--- src/rtl/poc_usbdev_pkg.sv ---
// Shared encodings for the poc_usbdev full-speed USB receiver: line states,
// PID constants, CRC polynomials/residuals and the packet FSM state type.
package poc_usbdev_pkg;

  // Line state is {D+, D-}; SE1 is folded into SE0 by the PHY.
  typedef enum logic [1:0] {
    LINE_SE0 = 2'b00,
    LINE_K   = 2'b01,
    LINE_J   = 2'b10
  } line_e;

  localparam logic [7:0] PID_OUT   = 8'hE1;
  localparam logic [7:0] PID_IN    = 8'h69;
  localparam logic [7:0] PID_SOF   = 8'hA5;
  localparam logic [7:0] PID_SETUP = 8'h2D;
  localparam logic [7:0] PID_DATA0 = 8'hC3;
  localparam logic [7:0] PID_DATA1 = 8'h4B;
  localparam logic [7:0] PID_ACK   = 8'hD2;
  localparam logic [7:0] PID_NAK   = 8'h5A;

  localparam logic [4:0]  CRC5_POLY      = 5'h05;
  localparam logic [4:0]  CRC5_INIT      = 5'h1F;
  localparam logic [4:0]  CRC5_RESIDUAL  = 5'b01100;
  localparam logic [15:0] CRC16_POLY     = 16'h8005;
  localparam logic [15:0] CRC16_INIT     = 16'hFFFF;
  localparam logic [15:0] CRC16_RESIDUAL = 16'h800D;

  typedef enum logic [2:0] {
    ST_IDLE = 3'd0,
    ST_HUNT = 3'd1,
    ST_DATA = 3'd2,
    ST_EOP  = 3'd3,
    ST_ERR  = 3'd4
  } rx_state_e;

  function automatic logic [4:0] crc5_step(input logic [4:0] c, input logic b);
    return {c[3:0], 1'b0} ^ ((c[4] ^ b) ? CRC5_POLY : 5'h00);
  endfunction

  function automatic logic [15:0] crc16_step(input logic [15:0] c, input logic b);
    return {c[14:0], 1'b0} ^ ((c[15] ^ b) ? CRC16_POLY : 16'h0000);
  endfunction

endpackage

--- src/rtl/usb_rx_phy.sv ---
// Receive PHY: synchronizes D+/D-, recovers the bit clock from line edges,
// NRZI-decodes J/K samples and strips stuffed bits while rx_en is high.
module usb_rx_phy
  import poc_usbdev_pkg::*;
#(
  parameter int OSR = 4
) (
  input  logic  clk,
  input  logic  rst,
  input  logic  rx_en,
  input  logic  dp,
  input  logic  dm,
  output logic  smp_valid,
  output line_e smp_line,
  output logic  bit_valid,
  output logic  rx_bit,
  output logic  se0,
  output logic  stuff_err
);

  localparam int PW = (OSR > 2) ? $clog2(OSR) : 1;
  localparam logic [PW-1:0] SMP_PHASE = PW'(OSR / 2);

  logic [1:0]    sync1_q;
  logic [1:0]    sync2_q;
  line_e         line_cur;
  line_e         line_q;
  line_e         prev_q;
  logic [PW-1:0] phase_q;
  logic [PW-1:0] phase;
  logic [2:0]    ones_q;
  logic          se0_q;
  logic          jk_smp;
  logic          same;

  always_comb begin
    case (sync2_q)
      2'b10:   line_cur = LINE_J;
      2'b01:   line_cur = LINE_K;
      default: line_cur = LINE_SE0;
    endcase
  end

  // An edge restarts the phase in the same clk, so samples land 2 clk after it.
  assign phase     = (line_cur != line_q) ? '0 : phase_q;
  assign smp_valid = (phase == SMP_PHASE);
  assign smp_line  = line_cur;
  assign jk_smp    = smp_valid && (line_cur != LINE_SE0);
  assign same      = (line_cur == prev_q);

  // bit_valid is a one-clk strobe qualifying rx_bit; stuffed bits never raise it.
  assign rx_bit    = same;
  assign bit_valid = jk_smp && !(rx_en && (ones_q == 3'd6));
  assign stuff_err = jk_smp && rx_en && (ones_q == 3'd6) && same;
  assign se0       = se0_q;

  always_ff @(posedge clk) begin
    if (rst) begin
      sync1_q <= '0;
      sync2_q <= '0;
      line_q  <= LINE_SE0;
      phase_q <= '0;
      prev_q  <= LINE_J;
      ones_q  <= '0;
      se0_q   <= 1'b0;
    end else begin
      sync1_q <= {dp, dm};
      sync2_q <= sync1_q;
      line_q  <= line_cur;
      phase_q <= phase + 1'b1;
      se0_q   <= (line_cur == LINE_SE0);
      if (jk_smp) begin
        prev_q <= line_cur;
      end else if (smp_valid) begin
        prev_q <= LINE_J;
      end
      if (!rx_en || (smp_valid && !jk_smp)) begin
        ones_q <= '0;
      end else if (jk_smp) begin
        ones_q <= ((ones_q == 3'd6) || !same) ? 3'd0 : ones_q + 3'd1;
      end
    end
  end

endmodule

--- src/rtl/poc_usbdev.sv ---
// TinyTapeout tile top: full-speed USB receive-only front end with SYNC/EOP
// detection, byte assembly, PID and CRC5/CRC16 checking.
module poc_usbdev
  import poc_usbdev_pkg::*;
#(
  parameter int OSR            = 4,
  parameter int SYNC_MIN_ZEROS = 3
) (
  input  logic       clk,
  input  logic       rst_n,
  input  logic       ena,
  input  logic [7:0] ui_in,
  output logic [7:0] uo_out,
  input  logic [7:0] uio_in,
  output logic [7:0] uio_out,
  output logic [7:0] uio_oe
);

  localparam logic [3:0] MIN_ZEROS = 4'(SYNC_MIN_ZEROS);

  logic      rst;
  logic      rx_en;
  logic      smp_valid;
  line_e     smp_line;
  logic      bit_valid;
  logic      rx_bit;
  logic      se0;
  logic      phy_stuff_err;
  logic      unused_ok;

  rx_state_e   state_q;
  logic [3:0]  zero_cnt_q;
  logic [7:0]  shift_q;
  logic [2:0]  bit_cnt_q;
  logic [1:0]  byte_cnt_q;
  logic [7:0]  pid_q;
  logic [4:0]  crc5_q;
  logic [15:0] crc16_q;
  logic        pid_err_q;
  logic        stuff_err_q;
  logic        crc_err_q;
  logic [7:0]  uo_q;
  logic        byte_stb_q;
  logic        eop_stb_q;
  logic        pkt_ok_q;
  logic        rx_active_q;
  logic        err_se0_q;

  logic [7:0]  new_byte;
  logic        crc_bad;
  logic        align_bad;
  logic        no_pid;
  logic        smp_j;
  logic        smp_k;
  logic        smp_se0;

  assign rst       = rst_n;
  assign unused_ok = ^{ena, uio_in, ui_in[7:2]};
  assign rx_en     = (state_q == ST_HUNT) || (state_q == ST_DATA);

  usb_rx_phy #(.OSR(OSR)) u_phy (
    .clk       (clk),
    .rst       (rst),
    .rx_en     (rx_en),
    .dp        (ui_in[0]),
    .dm        (ui_in[1]),
    .smp_valid (smp_valid),
    .smp_line  (smp_line),
    .bit_valid (bit_valid),
    .rx_bit    (rx_bit),
    .se0       (se0),
    .stuff_err (phy_stuff_err)
  );

  assign smp_j    = smp_valid && (smp_line == LINE_J);
  assign smp_k    = smp_valid && (smp_line == LINE_K);
  assign smp_se0  = smp_valid && (smp_line == LINE_SE0);
  assign new_byte = {rx_bit, shift_q[7:1]};

  // End-of-packet checks selected by the PID type in its low two bits.
  always_comb begin
    crc_bad   = 1'b0;
    align_bad = (bit_cnt_q != 3'd0);
    no_pid    = (byte_cnt_q == 2'd0);
    case (pid_q[1:0])
      2'b01:   crc_bad = (crc5_q != CRC5_RESIDUAL);
      2'b11:   crc_bad = (crc16_q != CRC16_RESIDUAL);
      2'b10:   crc_bad = (byte_cnt_q != 2'd1);
      default: crc_bad = 1'b0;
    endcase
  end

  always_ff @(posedge clk) begin
    if (rst) begin
      state_q     <= ST_IDLE;
      zero_cnt_q  <= '0;
      shift_q     <= '0;
      bit_cnt_q   <= '0;
      byte_cnt_q  <= '0;
      pid_q       <= '0;
      crc5_q      <= '0;
      crc16_q     <= '0;
      pid_err_q   <= 1'b0;
      stuff_err_q <= 1'b0;
      crc_err_q   <= 1'b0;
      uo_q        <= '0;
      byte_stb_q  <= 1'b0;
      eop_stb_q   <= 1'b0;
      pkt_ok_q    <= 1'b0;
      rx_active_q <= 1'b0;
      err_se0_q   <= 1'b0;
    end else begin
      byte_stb_q <= 1'b0;
      eop_stb_q  <= 1'b0;
      pkt_ok_q   <= 1'b0;
      case (state_q)
        ST_IDLE: begin
          if (smp_k) begin
            state_q    <= ST_HUNT;
            zero_cnt_q <= '0;
          end
        end
        ST_HUNT: begin
          if (smp_se0) begin
            state_q <= ST_IDLE;
          end else if (bit_valid) begin
            if (!rx_bit) begin
              if (zero_cnt_q != 4'hF) zero_cnt_q <= zero_cnt_q + 4'd1;
            end else if (zero_cnt_q >= MIN_ZEROS) begin
              state_q     <= ST_DATA;
              rx_active_q <= 1'b1;
              pid_err_q   <= 1'b0;
              stuff_err_q <= 1'b0;
              crc_err_q   <= 1'b0;
              bit_cnt_q   <= '0;
              byte_cnt_q  <= '0;
              pid_q       <= '0;
              crc5_q      <= CRC5_INIT;
              crc16_q     <= CRC16_INIT;
            end else begin
              state_q <= ST_IDLE;
            end
          end
        end
        ST_DATA: begin
          if (phy_stuff_err) begin
            state_q     <= ST_ERR;
            stuff_err_q <= 1'b1;
            rx_active_q <= 1'b0;
            err_se0_q   <= 1'b0;
          end else if (smp_se0) begin
            state_q <= ST_EOP;
          end else if (bit_valid) begin
            shift_q   <= new_byte;
            bit_cnt_q <= bit_cnt_q + 3'd1;
            if (byte_cnt_q != 2'd0) begin
              crc5_q  <= crc5_step(crc5_q, rx_bit);
              crc16_q <= crc16_step(crc16_q, rx_bit);
            end
            if (bit_cnt_q == 3'd7) begin
              uo_q       <= new_byte;
              byte_stb_q <= 1'b1;
              if (byte_cnt_q == 2'd0) begin
                pid_q <= new_byte;
                if (new_byte[7:4] != ~new_byte[3:0]) pid_err_q <= 1'b1;
              end
              if (byte_cnt_q != 2'd3) byte_cnt_q <= byte_cnt_q + 2'd1;
            end
          end
        end
        ST_EOP: begin
          if (smp_j) begin
            state_q     <= ST_IDLE;
            rx_active_q <= 1'b0;
            eop_stb_q   <= 1'b1;
            if (align_bad) stuff_err_q <= 1'b1;
            if (no_pid)    pid_err_q   <= 1'b1;
            if (crc_bad)   crc_err_q   <= 1'b1;
            pkt_ok_q <= !(pid_err_q || stuff_err_q || crc_err_q ||
                          align_bad || no_pid || crc_bad);
          end else if (smp_k) begin
            state_q     <= ST_ERR;
            stuff_err_q <= 1'b1;
            rx_active_q <= 1'b0;
            err_se0_q   <= 1'b0;
          end
        end
        ST_ERR: begin
          if (smp_se0) begin
            err_se0_q <= 1'b1;
          end else if (smp_j && err_se0_q) begin
            state_q <= ST_IDLE;
          end
        end
        default: state_q <= ST_IDLE;
      endcase
    end
  end

  assign uo_out  = uo_q;
  assign uio_out = {se0, pkt_ok_q, crc_err_q, stuff_err_q, pid_err_q,
                    eop_stb_q, rx_active_q, byte_stb_q};
  assign uio_oe  = 8'hFF;

endmodule

--- config.mk ---
export PLATFORM = asap7
export DESIGN_NAME = poc_usbdev
export DESIGN_NICKNAME = d
export VERILOG_FILES = /design/src/rtl/poc_usbdev_pkg.sv /design/src/rtl/usb_rx_phy.sv /design/src/rtl/poc_usbdev.sv
export SDC_FILE = /design/constraint.sdc
export NUM_CORES = 1
export LEC_CHECK = 0
export BUFFER_PORTS_ARGS = -buffer_cell BUFx4_ASAP7_75t_R
export CAP_MARGIN = 20
export CORE_MARGIN = 2
export CORE_UTILIZATION = 59
export CORNER = WC
export DETAILED_ROUTE_END_ITERATION = 8
export GPL_TIMING_DRIVEN = 0
export MAX_ROUTING_LAYER = M5
export PLACE_DENSITY = 0.81
export SLEW_MARGIN = 40
export SYNTH_ARGS = -nofsm -noshare
export SYNTH_HDL_FRONTEND = slang
export SYNTH_SLANG_ARGS = --single-unit
--- constraint.sdc ---
# times in ps, capacitances in fF
create_clock -name clk -period 640 [get_ports clk]
set_input_delay 64 -clock clk [delete_from_list [all_inputs] [get_ports clk]]
set_output_delay 64 -clock clk [all_outputs]
set_load 0.5 [all_outputs]
==> flow_summary.json, run 1 <==
{
  "tightest_slew_ps": 96.7,
  "vias": 3731,
  "initialDrtViolationCount": 97,
  "start_kind": "flip-flop",
  "drive_above_1_share_pct": 37.2,
  "row_count": 35,
  "syn2layout_area_growth_pct": 11.2,
  "diodes": 0,
  "worst_ep_arrival_time_ps": 637,
  "cp_cell_sequence": "INVx2 > AND4x1 > OA21x2 > BUFx6f > AND4x2 > AO221x2 > NOR2x1 > BUFx3 > AOI221x1",
  "hold_class": "in -> reg",
  "cts_sinks": 72,
  "grt_first_pass_wirelength_um": 1610,
  "grt_pass1_vias": 3395,
  "core_region_area_um2": 91.3,
  "crit_type": "reg -> reg",
  "slew_violations": 0,
  "preCtsSetupSlack_ps": 93.0,
  "setup_viol": 0,
  "io_buffers": 18,
  "vias_per_cell": 6.93,
  "n_fill_cell": 474,
  "insertion_delay_ps": 99,
  "p_leak_uw": 0.893,
  "pin_count": 43,
  "cp_slowest_cell": "DFFHQNx1",
  "die_h_um": 13.8,
  "cp-end-kind": "flip-flop",
  "synth-seq-cells": 72,
  "dr.pass1.iters": 3,
  "syn_avg_cell_area_um2": 0.132,
  "synth_cell_types": 40,
  "routed_wl_um": 970,
  "netlist_instances": 425,
  "grt_max_degree": 14,
  "dieArea_um2": 189,
  "hold-worst-slack_ps": 23.9,
  "synthFlopType": "DFFHQNx1",
  "power_density_nw_per_um2": 4150,
  "setup-tns-final_ps": 0,
  "power_uw": 259,
  "overflow": 0,
  "async_flop_share_pct": 0,
  "required_ps": 712,
  "synth_top_area_share_pct": 37.4,
  "finalCritPeriodShare_pct": 88.3,
  "yosys.area.top_type": "DFFHQNx1",
  "clk_pin_slew_ps": 64,
  "final_cell_mix": "DFFHQNx1, BUFx2, INVx1",
  "postCtsSetupBuffers": 0,
  "critical-path-max-stage-delay_ps": 120,
  "postRouteAntennaNets": 0,
  "multi_input_area_um2": 27.5,
  "ir_drop_uv": 2070,
  "synth.yosys.seq_area_share_pct": 37.4,
  "place_inst": 520,
  "setup_ws_ps": 74.6,
  "initial_core_util_pct": 61.4,
  "synth_area_leaders": "DFFHQNx1, AOI221x1, BUFx2",
  "clock_path_buffers": 2,
  "fmax_mhz": 1770,
  "yosys_warnings": 1,
  "hold_violations": 0,
  "ff_latch_area_um2": 21.0,
  "dp_hpwl_um": 725,
  "nets": 482,
  "final_common_cell": "DFFHQNx1",
  "slew_headroom_pct": 69.8,
  "r2r_slack_ps": 75,
  "drc_errors": 0,
  "clock-root-buffer": "BUFx2",
  "globalplace.congestion": 0.669,
  "cts_tree": "done",
  "die_x_um": 13.8,
  "stdcell_count": 538,
  "outcome": "complete, no violations",
  "cap_violations": 0,
  "avgRoutedWirePerCell_um": 1.80,
  "cts_max_level": 3,
  "cp_max_fo": 10,
  "synth_area_um2": 56.1,
  "fin_skew_ps": 10.8,
  "rsz0062_at_grt": "no",
  "cts_buffers": 9,
  "final.min_clock_period_ps": 565,
  "grt_usage_pct": 8.18
}
## flip-flops by register name (all words and copies together), names as in the netlist, 2 cells and up
name and flops:
u_phy.sync2_q 2, uo_out 8, u_phy.line_q 2, crc16_q 16
state_q 3, pid_q 2, crc5_q 5, u_phy.sync1_q 2
byte_cnt_q 2, zero_cnt_q 4, u_phy.prev_q 2, bit_cnt_q 3
shift_q 7, u_phy.phase_q 2, u_phy.ones_q 3
## per-stage QoR
stage / utilization (%) / area [um^2]
3_3_place_gp: 66.0 / 60.3
5_1_grt: 68.3 / 62.4
6_report: 68.3 / 62.4
4_1_cts: 68.3 / 62.4
3_5_place_dp: 66.0 / 60.3
2_1_floorplan: - / 56.4
## repair_timing
action	CTS	global route
hold buffers	2	0
resized for setup	0	0
endpoints found under the hold margin	2	0
## synth_stat cells (8+ instances only)
library cell,count
BUFx3,11
NOR2x1,14
XNOR2x2,8
OR3x1,14
OA21x2,9
BUFx6f,8
AND2x2,19
DFFHQNx1,72
INVx1,48
AND3x1,19
AOI21x1,8
OA211x2,21
AND4x1,12
AOI221x1,22
BUFx2,40
NAND2x1,19
AO21x1,31
## cell type report
cell class | instances | share of cell area [%]
buffer | 60 | 8.50
clock inverter | 4 | 0.584
timing repair buffer | 20 | 3.18
sequential | 72 | 33.6
tap | 70 | 3.27
tie | 8 | 0.561
inverter | 51 | 3.69
multi-input combinational | 241 | 44.0
clock buffer | 12 | 2.57
## logic make-up (layout without fill, tap and decap cells)
logic type | count (synthesis) | in the layout | synth area share [%]
AO/OA/AOI/OAI | 108 | 108 | 25.0
AND/OR/NAND/NOR | 120 | 120 | 20.1
XOR/XNOR | 13 | 13 | 3.77
other | 1 | 8 | 0.0780
buffers and inverters | 111 | 147 | 13.6
flip-flops | 72 | 72 | 37.4
## report_power, final
part | internal, uW | switching (uW)
logic | 30.1 | 36.6
registers | 110 | 2.10
clock network | 39.7 | 39.7
total | 180 | 78.4
## critical path, delay by kind of cell, from the launching register on
family,cells,cell delay (ps)
flops,1,120
simple gates,3,170
buf+inv,3,116
compound gates,3,130
## final timing paths
check / start / endpoint / depth (start not counted)
min: rst_n / pid_q[1] / 3
max reg2reg: u_phy.sync2_q[1] / crc16_q[13] / 9
min reg2reg: u_phy.sync1_q[0] / u_phy.sync2_q[0] / 1
max: u_phy.sync2_q[1] / crc16_q[13] / 9
## routing by layer
layer  track usage (%)  up-vias  routed length (um)
M1                   -     1521                   -
M3                11.8      201                 458
M4                1.48       18                  82
M7                   -        -                   0
M5                1.60        0                  16
M2                15.6     1991                 412
M6                   -        0                   0
Power figures use the tool's default switching activity.
==> run 2, diff against run 1 <==
--- a/config.mk
+++ b/config.mk
@@ -10,6 +10,7 @@
 export CORE_MARGIN = 2
 export CORE_UTILIZATION = 59
 export CORNER = WC
+export CTS_BUF_LIST = BUFx4_ASAP7_75t_R BUFx8_ASAP7_75t_R BUFx16f_ASAP7_75t_R
 export DETAILED_ROUTE_END_ITERATION = 8
 export GPL_TIMING_DRIVEN = 0
 export MAX_ROUTING_LAYER = M5
==> constraint.sdc (replaced) <==
# times in ps, capacitances in fF
create_clock -name clk -period 550 [get_ports clk]
set_input_delay 55 -clock clk [delete_from_list [all_inputs] [get_ports clk]]
set_output_delay 55 -clock clk [all_outputs]
set_load 0.5 [all_outputs]
==> run 2 against run 1 <==
  * Final cell count grew 0.19%
  * Global-route usage grew 0.13 points
  * Power grew 17%
  * First-iteration DRC count grew 7.2%
  * Fmax grew 5.7%
  * Clock-buffer cell count is the same
  * Clock skew shrank 3.7 ps
  * Critical path type unchanged
  * Largest power group unchanged
  * Highest routed layer unchanged
==> flow_summary.json, run 2 (synthesis results as in run 1) <==
{
  "outcome": "complete, no violations",
  "insertion_delay_ps": 94,
  "vias_per_cell": 6.86,
  "cap_violations": 0,
  "reg2reg_depth": 9,
  "vias": 3700,
  "cts_max_level": 3,
  "hold_class": "in -> reg",
  "final.min_clock_period_ps": 535,
  "wl_m3_um": 465,
  "ir_drop_uv": 2260,
  "slew_violations": 0,
  "power_uw": 304,
  "finalCritPeriodShare_pct": 97.2,
  "stdcell_count": 539,
  "setup-tns-final_ps": 0,
  "die_x_um": 13.8,
  "dr.pass1.iters": 4,
  "clock-root-buffer": "BUFx4",
  "r2r_slack_ps": 15,
  "pin_count": 43,
  "critical-path-max-stage-delay_ps": 95,
  "io_buffers": 18,
  "initialDrtViolationCount": 104,
  "rsz0062_at_grt": "no",
  "dieArea_um2": 189,
  "final_cell_mix": "DFFHQNx1, INVx1, BUFx2",
  "overflow": 0,
  "power_density_nw_per_um2": 4840,
  "grt_pass1_vias": 3392,
  "m2_length_um": 413,
  "setup_viol": 0,
  "globalplace.congestion": 0.669,
  "cts_sinks": 72,
  "tightest_slew_ps": 96.0,
  "cp_cell_sequence": "BUFx12f > XNOR2x1 > AND3x1 > OR3x2 > AND4x2 > AO221x2 > OR3x1 > OA211x2 > BUFx3",
  "worst_ep_arrival_time_ps": 624,
  "grt_usage_pct": 8.31,
  "setup_ws_ps": 15.2,
  "cp_max_fo": 7,
  "grt_max_degree": 14,
  "hold_violations": 0,
  "cp-end-kind": "flip-flop",
  "die_h_um": 13.8,
  "dp_hpwl_um": 725,
  "placement.cell_area_um2": 60.3,
  "final_common_cell": "DFFHQNx1",
  "drive_above_1_share_pct": 38.0,
  "hold_path_depth": 3,
  "fin_skew_ps": 7.18,
  "crit_type": "reg -> reg",
  "drc_errors": 0,
  "p_leak_uw": 0.901,
  "cts_tree": "done",
  "clock_path_buffers": 2,
  "start_kind": "flip-flop",
  "postRouteAntennaNets": 0,
  "routed_wl_um": 975,
  "core_region_area_um2": 91.3,
  "top_register": "crc16_q",
  "diodes": 0,
  "initial_core_util_pct": 61.4,
  "row_count": 35,
  "cts_buffers": 9,
  "nets": 483,
  "largest_register_ffs": 16,
  "cp_slowest_cell": "DFFHQNx1",
  "clk_pin_slew_ps": 39,
  "routed-wl-m4_um": 83,
  "avgRoutedWirePerCell_um": 1.81,
  "slew_headroom_pct": 70.0,
  "grt_first_pass_wirelength_um": 1630,
  "place_inst": 520,
  "fmax_mhz": 1870,
  "syn2layout_area_growth_pct": 11.7,
  "required_ps": 639,
  "final_cell_area_um2": 62.7,
  "preCtsSetupSlack_ps": 3.02
}
[run 2: cell count changes in the layout (fill, tap and decap cells not counted), sizes merged]
cell / change
BUF: +1
[run 2: metrics by stage]
stage               util [%]  hold slack (ps)
CTS                     68.5             24.5
detailed placement      66.0             72.7
floorplan                  -             64.6
finish                  68.6             26.4
global route            68.6             20.5
global placement        66.0             71.7
[run 2: layer usage]
layer / part of all wire, % / vias to the layer above / GRT usage, %
M3: 48 / 196 / 12.0
M2: 42 / 1958 / 15.9
M5: 1.3 / 0 / 1.35
M1: - / 1524 / -
M4: 8.5 / 22 / 1.71
M7: 0 / - / -
M6: 0 / 0 / -
[run 2: cell type report]
type / count / area, um^2
inverters: 51 / 2.30
well taps: 70 / 2.04
tie cells: 8 / 0.350
repair buffers: 21 / 2.07
clock buffers: 12 / 1.66
multi-input cells: 241 / 27.5
fillers: 482 / 28.6
flip-flops and latches: 72 / 21.0
clock inverters: 4 / 0.365
plain buffers: 60 / 5.37
[run 2: power breakdown]
group	switching [uW]	total, uW	internal [uW]	leakage, uW
Clock	46.6	94.6	47.9	0.0367
Combinational	42.4	78.2	35.1	0.680
Sequential	2.36	131	128	0.184
[run 2: worst max-delay path: cells and delay by family, from the launching register on]
kind / cells / cell delay [ps]
AOI/OAI and AO/OA: 2 / 129
xor gates and xnor gates: 1 / 30
buffers and inverters: 2 / 67
DFF: 1 / 95
and+or+nand+nor: 4 / 208
[run 2: what timing repair did]
action | CTS | global route
resized for setup | 0 | 5
hold buffers | 2 | 0
setup buffers | 1 | 0
hold endpoints to repair | 2 | 0
setup endpoints to repair | 25 | 25
[run 2: worst paths after layout]
check / endpoint / start
setup / recovery: crc16_q[15] / u_phy.sync2_q[0]
hold / removal: pid_q[1] / rst_n
setup reg to reg: crc16_q[15] / u_phy.sync2_q[0]
hold reg to reg: u_phy.sync2_q[1] / u_phy.sync1_q[1]
